`config.mk`:
```
export PLATFORM = ihp-sg13g2
export DESIGN_NAME = acc_collector
export DESIGN_NICKNAME = d
export VERILOG_FILES = /design/src/rtl/acc_collector.sv
export SDC_FILE = /design/constraint.sdc
export NUM_CORES = 1
export LEC_CHECK = 0
export BUFFER_PORTS_ARGS = -buffer_cell sg13g2_buf_2
export CAP_MARGIN = 30
export CELL_PAD_IN_SITES_DETAIL_PLACEMENT = 0
export CELL_PAD_IN_SITES_GLOBAL_PLACEMENT = 1
export CORE_ASPECT_RATIO = 1.4
export CORE_MARGIN = 22
export CORE_UTILIZATION = 50
export DETAILED_ROUTE_END_ITERATION = 12
export GPL_TIMING_DRIVEN = 0
export PLACE_DENSITY = 0.95
export SLEW_MARGIN = 20
export SYNTH_ARGS = -nofsm -noshare
export SYNTH_HDL_FRONTEND = slang
export SYNTH_SLANG_ARGS = --single-unit
export TNS_END_PERCENT = 10
```
`constraint.sdc`:
```
create_clock -name CLK -period 4.1 [get_ports CLK]
set_clock_uncertainty 0.05 [all_clocks]
set_input_delay 0.41 -clock CLK [delete_from_list [all_inputs] [get_ports CLK]]
set_output_delay 0.41 -clock CLK [all_outputs]
set_load 0.01 [all_outputs]
```
`src/rtl/acc_collector.sv`:
```
// Lane-wise burst accumulator: sums LEN beats of ACC_DATA; result valid 1 cycle after last beat, held until OUT_READY.
// IN_READY only in ACCUM, drops once the burst completes. ACC_COLLECTOR_SAT_EN selects signed saturating lane adds.
module acc_collector #(
  parameter int DATA_W = 32,
  parameter int LANES  = 2,
  parameter int LEN_W  = 8
) (
  input  logic                      CLK,
  input  logic                      RST_N,
  input  logic                      START,
  input  logic [LEN_W-1:0]          LEN,
  input  logic                      ABORT,
  input  logic                      IN_VALID,
  output logic                      IN_READY,
  input  logic [LANES*DATA_W-1:0]   ACC_DATA,
  output logic                      OUT_VALID,
  input  logic                      OUT_READY,
  output logic [LANES*DATA_W-1:0]   RESULT,
  output logic [LEN_W-1:0]          BEAT_CNT,
  output logic                      BUSY
);

  typedef enum logic [1:0] {
    S_IDLE  = 2'd0,
    S_ACCUM = 2'd1,
    S_HOLD  = 2'd2
  } state_t;

  state_t                    state_q;
  state_t                    state_nxt;
  logic [DATA_W-1:0]         acc_q   [LANES];
  logic [DATA_W-1:0]         sum_nxt [LANES];
  logic [LANES*DATA_W-1:0]   sum_flat;
  logic [LANES*DATA_W-1:0]   result_q;
  logic [LEN_W-1:0]          beat_cnt_q;
  logic [LEN_W-1:0]          cnt_inc;
  logic [LEN_W-1:0]          len_q;
  logic                      start_ok;
  logic                      beat;
  logic                      last_beat;

  function automatic logic [DATA_W-1:0] lane_add(input logic [DATA_W-1:0] a,
                                                 input logic [DATA_W-1:0] b);
    logic [DATA_W-1:0] s;
    s = a + b;
`ifdef ACC_COLLECTOR_SAT_EN
    // Same-sign operands producing an opposite-sign sum means signed overflow.
    if ((a[DATA_W-1] == b[DATA_W-1]) && (s[DATA_W-1] != a[DATA_W-1])) begin
      s = a[DATA_W-1] ? {1'b1, {(DATA_W-1){1'b0}}} : {1'b0, {(DATA_W-1){1'b1}}};
    end
`endif
    return s;
  endfunction

  // Handshake signals decode straight from the state register, so they are glitch-free and reset with it.
  assign IN_READY  = (state_q == S_ACCUM);
  assign OUT_VALID = (state_q == S_HOLD);
  assign BUSY      = (state_q != S_IDLE);
  assign RESULT    = result_q;
  assign BEAT_CNT  = beat_cnt_q;

  assign start_ok  = START && (LEN != '0);
  assign beat      = IN_VALID && IN_READY && !ABORT;
  assign cnt_inc   = beat_cnt_q + 1'b1;
  assign last_beat = beat && (cnt_inc == len_q);

  always_comb begin
    sum_flat = '0;
    for (int i = 0; i < LANES; i++) begin
      sum_nxt[i] = lane_add(acc_q[i], ACC_DATA[i*DATA_W +: DATA_W]);
      sum_flat[i*DATA_W +: DATA_W] = sum_nxt[i];
    end
  end

  always_comb begin
    state_nxt = state_q;
    if (ABORT) begin
      state_nxt = S_IDLE;
    end else begin
      case (state_q)
        S_IDLE:  if (start_ok)  state_nxt = S_ACCUM;
        S_ACCUM: if (last_beat) state_nxt = S_HOLD;
        S_HOLD:  if (OUT_READY) state_nxt = S_IDLE;
        default:                state_nxt = S_IDLE;
      endcase
    end
  end

  always_ff @(posedge CLK or negedge RST_N) begin
    if (!RST_N) begin
      state_q <= S_IDLE;
    end else begin
      state_q <= state_nxt;
    end
  end

  always_ff @(posedge CLK or negedge RST_N) begin
    if (!RST_N) begin
      for (int i = 0; i < LANES; i++) acc_q[i] <= '0;
      result_q   <= '0;
      beat_cnt_q <= '0;
      len_q      <= '0;
    end else if (ABORT) begin
      // RESULT deliberately survives an abort; only the in-flight burst is dropped.
      for (int i = 0; i < LANES; i++) acc_q[i] <= '0;
      beat_cnt_q <= '0;
    end else begin
      case (state_q)
        S_IDLE: begin
          if (start_ok) begin
            len_q      <= LEN;
            beat_cnt_q <= '0;
            for (int i = 0; i < LANES; i++) acc_q[i] <= '0;
          end
        end
        S_ACCUM: begin
          if (beat) begin
            for (int i = 0; i < LANES; i++) acc_q[i] <= sum_nxt[i];
            beat_cnt_q <= cnt_inc;
            if (last_beat) result_q <= sum_flat;
          end
        end
        default: ;
      endcase
    end
  end

endmodule

```
==> results of run 1 <==
[path summary, 6_finish.rpt]
kind | slack (ns) | cells after the start | endpoint
max | 1.29 | 15 | RESULT[61]
min | 0.16 | 2 | state_q[0]
max reg2reg | 1.29 | 15 | RESULT[61]
min reg2reg | 0.25 | 2 | RESULT[54]
max in group asynchronous | 2.76 | 5 | RESULT[2]
min in group asynchronous | 0.59 | 3 | acc_q[24]
[kinds of logic (layout without fill, tap and decap cells)]
family                    Yosys count  after routing
and+or+nand+nor                   351            351
AOI/OAI and AO/OA                 294            294
xor gates and xnor gates          158            158
DFF                               146            146
buffers and inverters             145            403
muxes                              71             71
[synth_stat cells, types with 2 or more instances]
cell type | count | area (sq um)
a21oi_1 | 60 | 544
inv_1 | 46 | 250
a22oi_1 | 21 | 228
buf_2 | 10 | 90.7
and2_1 | 21 | 191
nand2_1 | 81 | 588
nand2b_1 | 8 | 72.6
or2_1 | 16 | 145
nand4_1 | 8 | 87.1
nor3_1 | 34 | 308
nand3b_1 | 5 | 63.5
o21ai_1 | 131 | 1190
dfrbpq_1 | 146 | 7150
nand3_1 | 21 | 191
nor4_1 | 11 | 120
or3_1 | 13 | 165
a221oi_1 | 22 | 319
nor2_2 | 2 | 21.8
and3_1 | 9 | 114
xnor2_1 | 96 | 1390
nor2_1 | 103 | 748
buf_1 | 87 | 631
xor2_1 | 62 | 900
a21o_1 | 59 | 749
nor2b_1 | 16 | 145
mux2_1 | 71 | 1290
[sequential cells by signal, summed over array words and instances, names as in the netlist]
register / count
acc_q: 64
RESULT: 64
BEAT_CNT: 8
len_q: 8
state_q: 2
[worst max-delay path: cells and delay by family, from the launching register on]
family	cells	cell delay [ns]
buffers and inverters	7	1.34
AND/OR/NAND/NOR	6	0.74
multiplexers	2	0.37
flip-flops	1	0.18
[final cells by class]
type / count / share of cell area
clock inverters: 14 / 0.00362
flip-flops and latches: 146 / 0.340
plain buffers: 99 / 0.0361
inverters: 46 / 0.0119
clock buffers: 49 / 0.0715
multi-input cells: 874 / 0.458
repair buffers: 195 / 0.0787
[routing by layer]
layer | global-route usage | vias to the layer above
Metal1 | - | 4597
Metal2 | 0.270 | 4152
Metal4 | 0.00370 | 0
Metal5 | 0 | -
Metal3 | 0.147 | 221
[power by group]
part / total (mW) / switching, mW / internal (mW)
Clock: 1.69 / 0.527 / 1.17
Sequential: 2.08 / 0.0354 / 2.05
Combinational: 0.489 / 0.280 / 0.208
Total: 4.27 / 0.843 / 3.42
==> results by group, run 1 <==
Floorplan
  • I/O Pins: 153
  • Die Y: 267 um
  • Core area: 34900 sq um
  • Rows: 58
  • Tap Count: 0
  • Die X: 203 um
  • Die ar.: 54400 sq um
  • Initial Util: 0.509

Place
  • HPWL after DPL: 33000 um
  • Post-DP Area: 19500 sq um
  • Pre-CTS WS: 1.25 ns
  • Routability cong.: 0.537
  • Port Buffers: 132
  • Placed Instances: 1360

STA
  • Max-fanout violation count: 1
  • Max Freq: 356 MHz
  • Fin crit share: 0.684
  • Unrepaired setup endpoints after global routing: no
  • Rel. slew slack: 0.850
  • Slew @ Worst Pin: 0.376 ns
  • Finish-stage setup viols: 0
  • PnR worst setup slack: 1.29 ns
  • TNS Setup: 0 ns
  • Minimum clock period: 2.81 ns
  • Final hold slack: 0.156 ns
  • Hold Vio Cnt, Final: 0
  • Fin. max-slew vios: 0

Cells and area
  • FF+latch area: 7150 sq um
  • Commonest non-fill, non-tap cell in the layout: buf_1
  • Multi-input gate area: 9630 sq um
  • Post-route core utilization: 0.602
  • # fillers: 1879
  • Most frequent cells in the layout: buf_1, dfrbpq_1, buf_2
  • Layout Nets: 1489
  • Area growth from synthesis to layout: 18.2%
  • Design area: 21000 sq um
  • Antenna Cells: 0
  • Share of cells above drive strength 1: 0.139
  • Non-filler cells, final: 1423

Clocking
  • CTS Buf Count: 49
  • Setup bufs post-CTS: 0
  • CTS max path bufs: 3
  • TritonCTS clock tree: done
  • Clock Tree Root: buf_8
  • TritonCTS Sinks: 146
  • Post-CTS sizing: 0
  • Number of hold buffers added after cts: 0
  • CTS H-tree lvls: 5
  • Later-pin clock latency in the skew report: 0.37 ns
  • Clock-pin slew on the worst setup and hold paths: 0.03 ns

Synth
  • Post-Syn Area: 17800 sq um
  • Main combinational cell family by area after synthesis: compound AO/OA/AOI/OAI gates
  • Post-synthesis xor/xnor area fraction: 0.129
  • Netlist cell types: 32
  • FF+latch count, synth: 146
  • Mux contribution to synthesized area: 0.0724
  • Synth Warn #: 1
  • Main synth FF type: dfrbpq_1
  • Avg Cell Area, Syn: 15.3 sq um
  • Cells after synthesis: 1165
  • Simple-gate share of the synthesized area: 0.169
  • Net Count, Synth: 1243
  • Post-synthesis sequential area ratio: 0.402
  • Post-synthesis compound-gate area fraction: 0.171

Critical path
  • Worst EP required: 4.30 ns
  • CP startpoint: BEAT_CNT[1]
  • CP dominant cell by count: buf_1
  • Crit path max fanout: 8
  • Critical path cell sequence: buf_1, nand4_1, buf_1, nor2_1, and2_1, buf_1, nand2b_1, nand3_1, mux2_1, nor3_1, buf_4, buf_1, buf_1, buf_1, mux2_1
  • Reg2reg start: BEAT_CNT[1]
  • Path type of the worst setup path: flop to flop
  • Crit path largest cell delay: 0.31 ns
  • Nature of the critical path endpoint: flop
  • Crit path DAT: 3.01 ns
  • Worst path slowest cell: buf_1
  • Worst setup SP type: flop

Pwr
  • Final Power: 4.27 mW
  • Leak: 990 nW
  • Max VDD drop: 2.89 mV
  • PwrDens: 203 nW/um^2

Flow run
  • # Max-Cap Violations: 0

Detailed routing
  • DR WL Metal4: 1570 um
  • DR pass1 iterations: 4
  • DRC viols: 0
  • DR vias: 8970
  • Metal3 routed WL: 16900 um
  • Routed wire length: 41800 um
  • Via-to-Cell Ratio: 6.30
  • Metal2 WL: 23300 um
  • Number of antenna-violating nets in the routed design: 0
  • WL per Instance: 29.4 um
  • Top sig layer: Metal4
  • DR iter-0 viols: 490

Status
  • Failing checks: fanout limit
  • Outcome: finished with violations

Global route
  • Vias in the first global route: 8961
  • First-pass GRT wire length: 63400 um
  • Initial antenna violation count: 0
  • Total global routing overflow: 0
  • Largest net degree at the start of global routing: 17
  • Gr usage total: 0.102

Hold path
  • Worst hold start: ABORT
  • Worst hold-check path type: input pin to flop
Power figures use the tool's default switching activity.
==> run 2, diff against run 1 <==
CORE_UTILIZATION = 42   (was 50)
PLACE_DENSITY = 0.88   (was 0.95)
clock period = 2.45 ns   (was 4.1 ns; I/O delays follow)
==> run 2 against run 1 <==
Effect of this change: the flow still finishes with violations (fanout limit); critical path depth down 1; non-clock buffer count is 23 higher; fmax increased by 19%; largest power group unchanged; critical path type unchanged; core utilization decreased by 9.2 points; die area grew 15%.
==> results by group, run 2 (synthesized netlist as in run 1, its figures left out) <==
Detailed routing
  • Number of antenna-violating nets in the routed design: 0 (unchanged)
  • Metal3 routed WL: 17700 um (+4.5%)
  • DR pass1 iterations: 4 (unchanged)
  • DR iter-0 viols: 545 (+11%)
  • Via-to-Cell Ratio: 6.32 (+0.21%)
  • DRC viols: 0 (unchanged)
  • DR vias: 9134 (+1.8%)
  • Metal2 WL: 24400 um (+4.6%)
  • WL per Instance: 30.1 um (+2.5%)
  • DR WL Metal4: 1430 um (-9.0%)
  • Routed wire length: 43500 um (+4.1%)

STA
  • Hold Vio Cnt, Final: 0 (unchanged)
  • Minimum clock period: 2.36 ns (-0.446 ns)
  • Slew @ Worst Pin: 0.366 ns (-0.0107 ns)
  • PnR worst setup slack: 0.0900 ns (-1.20 ns)
  • Rel. slew slack: 0.854 (+0.00428)
  • Fin crit share: 0.963 (+0.279)
  • Finish-stage setup viols: 0 (unchanged)
  • TNS Setup: 0 ns (unchanged)
  • Final hold slack: 0.0290 ns (-0.127 ns)
  • Fin. max-slew vios: 0 (unchanged)
  • Unrepaired setup endpoints after global routing: yes
  • Max Freq: 424 MHz (+19%)
  • Max-fanout violation count: 1 (unchanged)

Floorplan
  • I/O Pins: 153 (unchanged)
  • Die ar.: 62700 sq um (+15%)
  • Tap Count: 0 (unchanged)
  • Die Y: 288 um (+7.6%)
  • Initial Util: 0.423 (-0.0860)
  • Die X: 218 um (+7.1%)
  • Core area: 42000 sq um (+20%)
  • Rows: 64 (+10%)

Cells and area
  • Share of cells above drive strength 1: 0.162 (+0.0227)
  • Layout Nets: 1512 (+1.5%)
  • # fillers: 2438 (+30%)
  • Area growth from synthesis to layout: 20.6%
  • Antenna Cells: 0 (unchanged)
  • Most frequent cells in the layout: buf_2, buf_1, dfrbpq_1
  • Commonest non-fill, non-tap cell in the layout: buf_2
  • Post-route core utilization: 0.510 (-0.0915)

Critical path
  • Nature of the critical path endpoint: flop
  • Critical path cell sequence: xnor2_1, nor2_2, and2_2, a221oi_1, or3_1, a21oi_2, a22oi_1, a221oi_1, nor4_2, or3_1, nand4_1, buf_4, xor2_1, mux2_1
  • Worst EP required: 2.66 ns (-1.64 ns)
  • Crit path max fanout: 7 (-1)
  • Worst path slowest cell: nor4_2
  • Crit path largest cell delay: 0.23 ns (-0.08 ns)
  • Crit path DAT: 2.57 ns (-0.44 ns)
  • Worst setup SP type: flop
  • Path type of the worst setup path: flop to flop

Pwr
  • Clk network pwr share: 0.397 (about the same)
  • Final Power: 7.18 mW (+68%)
  • Pint: 5.75 mW (+68%)
  • Sequential Power Share: 0.487 (about the same)
  • Leak: 1410 nW (+43%)
  • Max VDD drop: 4.84 mV (+67%)
  • Comb pwr share: 0.116 (about the same)
  • P_sw: 1.43 mW (+70%)
  • PwrDens: 335 nW/um^2 (+65%)
  • Switching power share of the total: 0.199 (+0.00193)

Global route
  • Gr usage total: 0.0912 (-0.0106)
  • Initial antenna violation count: 0 (unchanged)
  • Vias in the first global route: 8796 (-1.8%)
  • Total global routing overflow: 0 (unchanged)
  • First-pass GRT wire length: 63500 um (+0.16%)
  • Largest net degree at the start of global routing: 17 (unchanged)

Status
  • Outcome: finished with violations
  • Failing checks: fanout limit

Place
  • Pre-CTS WS: -0.412 ns (-1.66 ns)
  • HPWL after DPL: 33900 um (+2.9%)
  • Port Buffers: 132 (unchanged)
  • Routability cong.: 0.511 (-4.9%)

Clocking
  • CTS max path bufs: 3 (unchanged)
  • Clock Tree Root: buf_8
  • TritonCTS clock tree: done
  • CTS H-tree lvls: 5 (unchanged)
  • TritonCTS Sinks: 146 (unchanged)
  • Clock-pin slew on the worst setup and hold paths: 0.03 ns (about the same)
  • CTS Buf Count: 49 (unchanged)
  • Later-pin clock latency in the skew report: 0.38 ns (about the same)

Flow run
  • # Max-Cap Violations: 0 (unchanged)

Hold path
  • Worst hold-check path type: input pin to flop
[run 2: path summary, 6_finish.rpt]
check / from / endpoint / slack [ns] / cells past startpoint
worst max-delay path: acc_q[5] / RESULT[63] / 0.09 / 14
worst min-delay path: ACC_DATA[0] / acc_q[32] / 0.03 / 3
worst max register to register: acc_q[5] / RESULT[63] / 0.09 / 14
worst min register to register: RESULT[47] / RESULT[47] / 0.26 / 2
max in group asynchronous: RST_N / RESULT[33] / 1.30 / 5
min in group asynchronous: RST_N / acc_q[25] / 0.37 / 3
[run 2: per-layer routing]
metal | up-vias | share of wire | GRT usage
Metal5 | - | 0.0011 | 0
Metal2 | 4239 | 0.56 | 0.249
Metal4 | 2 | 0.033 | 0
Metal3 | 244 | 0.41 | 0.131
Metal1 | 4649 | - | -
[run 2: power groups by stage]
stage          clock network [mW]  logic, mW  registers, mW
3_5_place_dp                    0      0.816           3.51
4_1_cts                      2.88      0.832           3.49
6_report                     2.85      0.834           3.49
3_3_place_gp                    0      0.772           3.52
5_1_grt                      3.00      0.917           3.50
2_1_floorplan                   0      0.507           3.51
[run 2: layout make-up]
type,instances,area (sq um),area share
multi-input cells,874,9680,0.451
flip-flops and latches,146,7160,0.334
repair buffers,225,2070,0.0966
clock buffers,49,1500,0.0701
plain buffers,92,706,0.0329
inverters,46,252,0.0118
clock inverters,14,76.2,0.00355
[run 2: stage by stage]
step | cells | instance area, sq um
2_1_floorplan | 1165 | 17800
3_3_place_gp | 1297 | 19000
3_5_place_dp | 1360 | 19500
4_1_cts | 1434 | 21300
5_1_grt | 1446 | 21500
6_report | 1446 | 21500
[run 2: what timing repair did]
action | CTS | global route
setup buffers | 3 | 19
endpoints found under the hold margin | 8 | 1
gates resized for setup | 21 | 32
endpoints found under the setup margin | 62 | 65
hold buffers | 8 | 1
pin swaps | 4 | 34
[run 2: worst max-delay path: cells and delay by family, from the launching register on]
kind                   cells  cell delay, ns
AO/OA/AOI/OAI              4            0.59
XOR/XNOR                   2            0.30
flip-flops                 1            0.22
AND/OR/NAND/NOR            6            0.84
multiplexers               1            0.11
buffers and inverters      1            0.12
==> run 3, diff against run 2 <==
CELL_PAD_IN_SITES_DETAIL_PLACEMENT = 2   (was 0)
CELL_PAD_IN_SITES_GLOBAL_PLACEMENT = 2   (was 1)
CORE_UTILIZATION = 30   (was 42)
PLACE_DENSITY = 0.78   (was 0.88)
==> run 3 against run 2 <==
Effect of this change: the run still ends with fanout limit unresolved; via count grew 0.45%; clock power grew 41%; core utilization shrank 13 points; final area grew 4.1%; flip-flop and latch count is the same; final cell count grew 1.0%; count of clock-buffer cells in the layout is the same; critical path type unchanged; critical endpoint unchanged; largest power group is now clock.
==> results by group, run 3 (synthesized netlist as in run 1, its figures left out) <==
STA
  • Rel. slew slack: 0.840 (-0.0137)
  • Fin. max-slew vios: 0 (unchanged)
  • Unrepaired setup endpoints after global routing: yes
  • Final hold slack: 0.0984 ns (+0.0694 ns)
  • Max Freq: 415 MHz (-2.0%)
  • Max-fanout violation count: 1 (unchanged)
  • Finish-stage setup viols: 0 (unchanged)
  • Minimum clock period: 2.41 ns (+0.0486 ns)
  • Fin crit share: 0.983 (+0.0198)
  • Slew @ Worst Pin: 0.400 ns (+0.0343 ns)
  • TNS Setup: 0 ns (unchanged)
  • Hold Vio Cnt, Final: 0 (unchanged)
  • PnR worst setup slack: 0.0414 ns (-0.0486 ns)

Status
  • Failing checks: fanout limit
  • Outcome: finished with violations

Clocking
  • TritonCTS Sinks: 146 (unchanged)
  • CTS H-tree lvls: 5 (unchanged)
  • Later-pin clock latency in the skew report: 0.30 ns (-0.08 ns)
  • Clock Tree Root: buf_16
  • Number of hold buffers added after cts: 0 (-8)
  • TritonCTS clock tree: done
  • Clock-pin slew on the worst setup and hold paths: 0.02 ns (about the same)
  • CTS max path bufs: 3 (unchanged)
  • CTS Buf Count: 49 (unchanged)

Critical path
  • Worst EP required: 2.58 ns (-0.08 ns)
  • Worst setup SP type: flop
  • Nature of the critical path endpoint: flop
  • Crit path DAT: 2.54 ns (-0.03 ns)
  • Path type of the worst setup path: flop to flop
  • Crit path max fanout: 6 (-1)

Cells and area
  • Commonest non-fill, non-tap cell in the layout: buf_2
  • Post-route core utilization: 0.378 (-0.132)
  • Design area: 22300 sq um (+4.1%)
  • Layout Nets: 1527 (+0.99%)
  • Share of cells above drive strength 1: 0.179 (+0.0168)
  • Antenna Cells: 0 (unchanged)
  • # fillers: 4016 (+65%)
  • Area growth from synthesis to layout: 25.5%
  • Non-filler cells, final: 1461 (+1.0%)
  • Most frequent cells in the layout: buf_2, buf_1, dfrbpq_1

Floorplan
  • Tap Count: 0 (unchanged)
  • Core area: 59000 sq um (+40%)
  • Die Y: 332 um (+16%)
  • Die ar.: 83000 sq um (+32%)
  • Initial Util: 0.302 (-0.122)
  • Die X: 250 um (+15%)
  • I/O Pins: 153 (unchanged)
  • Rows: 76 (+19%)

Detailed routing
  • DRC viols: 0 (unchanged)
  • Via-to-Cell Ratio: 6.28 (-0.58%)
  • DR pass1 iterations: 4 (unchanged)
  • DR vias: 9175 (+0.45%)
  • DR iter-0 viols: 387 (-29%)
  • WL per Instance: 36.9 um (+23%)
  • Number of antenna-violating nets in the routed design: 0 (unchanged)
  • Routed wire length: 54000 um (+24%)

Pwr
  • Final Power: 8.40 mW (+17%)
  • PwrDens: 376 nW/um^2 (+12%)
  • Leak: 2400 nW (+70%)
  • Max VDD drop: 9.09 mV (+88%)

Place
  • Pre-CTS WS: -0.496 ns (-0.0840 ns)
  • Post-DP Area: 19500 sq um (unchanged)
  • Placed Instances: 1360 (unchanged)
  • Routability cong.: 0.503 (-1.6%)
  • Port Buffers: 132 (unchanged)
  • HPWL after DPL: 41500 um (+22%)

Global route
  • Initial antenna violation count: 0 (unchanged)
  • First-pass GRT wire length: 78200 um (+23%)
  • Gr usage total: 0.0854 (-0.00583)
  • Total global routing overflow: 0 (unchanged)
  • Vias in the first global route: 9918 (+13%)
  • Largest net degree at the start of global routing: 17 (unchanged)

Flow run
  • # Max-Cap Violations: 0 (unchanged)

Hold path
  • Worst hold-check path type: input pin to flop
-- run 3: changes by cell type in the layout (fill, tap and decap cells not counted), moves of 8 or more --
cell | previous run | this run
buf_16 | 16 | 49
buf_8 | 37 | 7
buf_1 | 145 | 155
buf_2 | 151 | 164
dlygate4sd3_1 | 8 | 0
-- run 3: area by class of cell --
type | count | area, sq um | area share
buffer | 91 | 717 | 0.0321
clock buffer | 49 | 2220 | 0.0995
clock inverter | 14 | 76.2 | 0.00341
inverter | 46 | 256 | 0.0115
multi-input combinational | 874 | 9750 | 0.436
sequential | 146 | 7170 | 0.321
timing repair buffer | 241 | 2150 | 0.0962
-- run 3: power breakdown --
group          switching [mW]  internal (mW)  total, mW
Combinational           0.516          0.369      0.884
Sequential             0.0678           3.43       3.50
Clock                    1.10           2.91       4.01
Total                    1.68           6.71       8.40
-- run 3: worst max-delay path, stage by stage, from the launching register on --
cell      delay, ns
dfrbpq_1       0.17
buf_2          0.09
buf_8          0.08
nor2_2         0.06
a221oi_1       0.06
buf_2          0.12
buf_1          0.07
o21ai_1        0.11
o21ai_1        0.16
a21oi_2        0.10
a21oi_2        0.05
buf_8          0.10
o21ai_1        0.15
a221oi_1       0.08
nor4_2         0.20
buf_2          0.13
or3_1          0.07
nand4_1        0.11
buf_2          0.12
xor2_1         0.10
mux2_1         0.11
-- run 3: path summary, 6_finish.rpt --
path,start,to,slack (ns),cells past startpoint
max in group asynchronous,RST_N,acc_q[2],0.79,7
max,acc_q[9],RESULT[63],0.04,20
min in group asynchronous,RST_N,acc_q[26],0.49,3
max reg2reg,acc_q[9],RESULT[63],0.04,20
min,LEN[2],len_q[2],0.1,2
min reg2reg,RESULT[0],RESULT[0],0.26,2
-- run 3: routing by layer --
| layer | global-route usage | routed length [um] |
|---|---|---|
| Metal5 | 0 | 0 |
| Metal4 | 0.000208 | 582 |
| Metal3 | 0.120 | 21100 |
| Metal2 | 0.233 | 32300 |
-- run 3: what timing repair did --
item                                    4_1_cts  5_1_grt
setup buffers                                18       28
endpoints found under the setup margin       73      101
resized for setup                            32       43
endpoints found under the hold margin         0        0
pin swaps                                    14       50
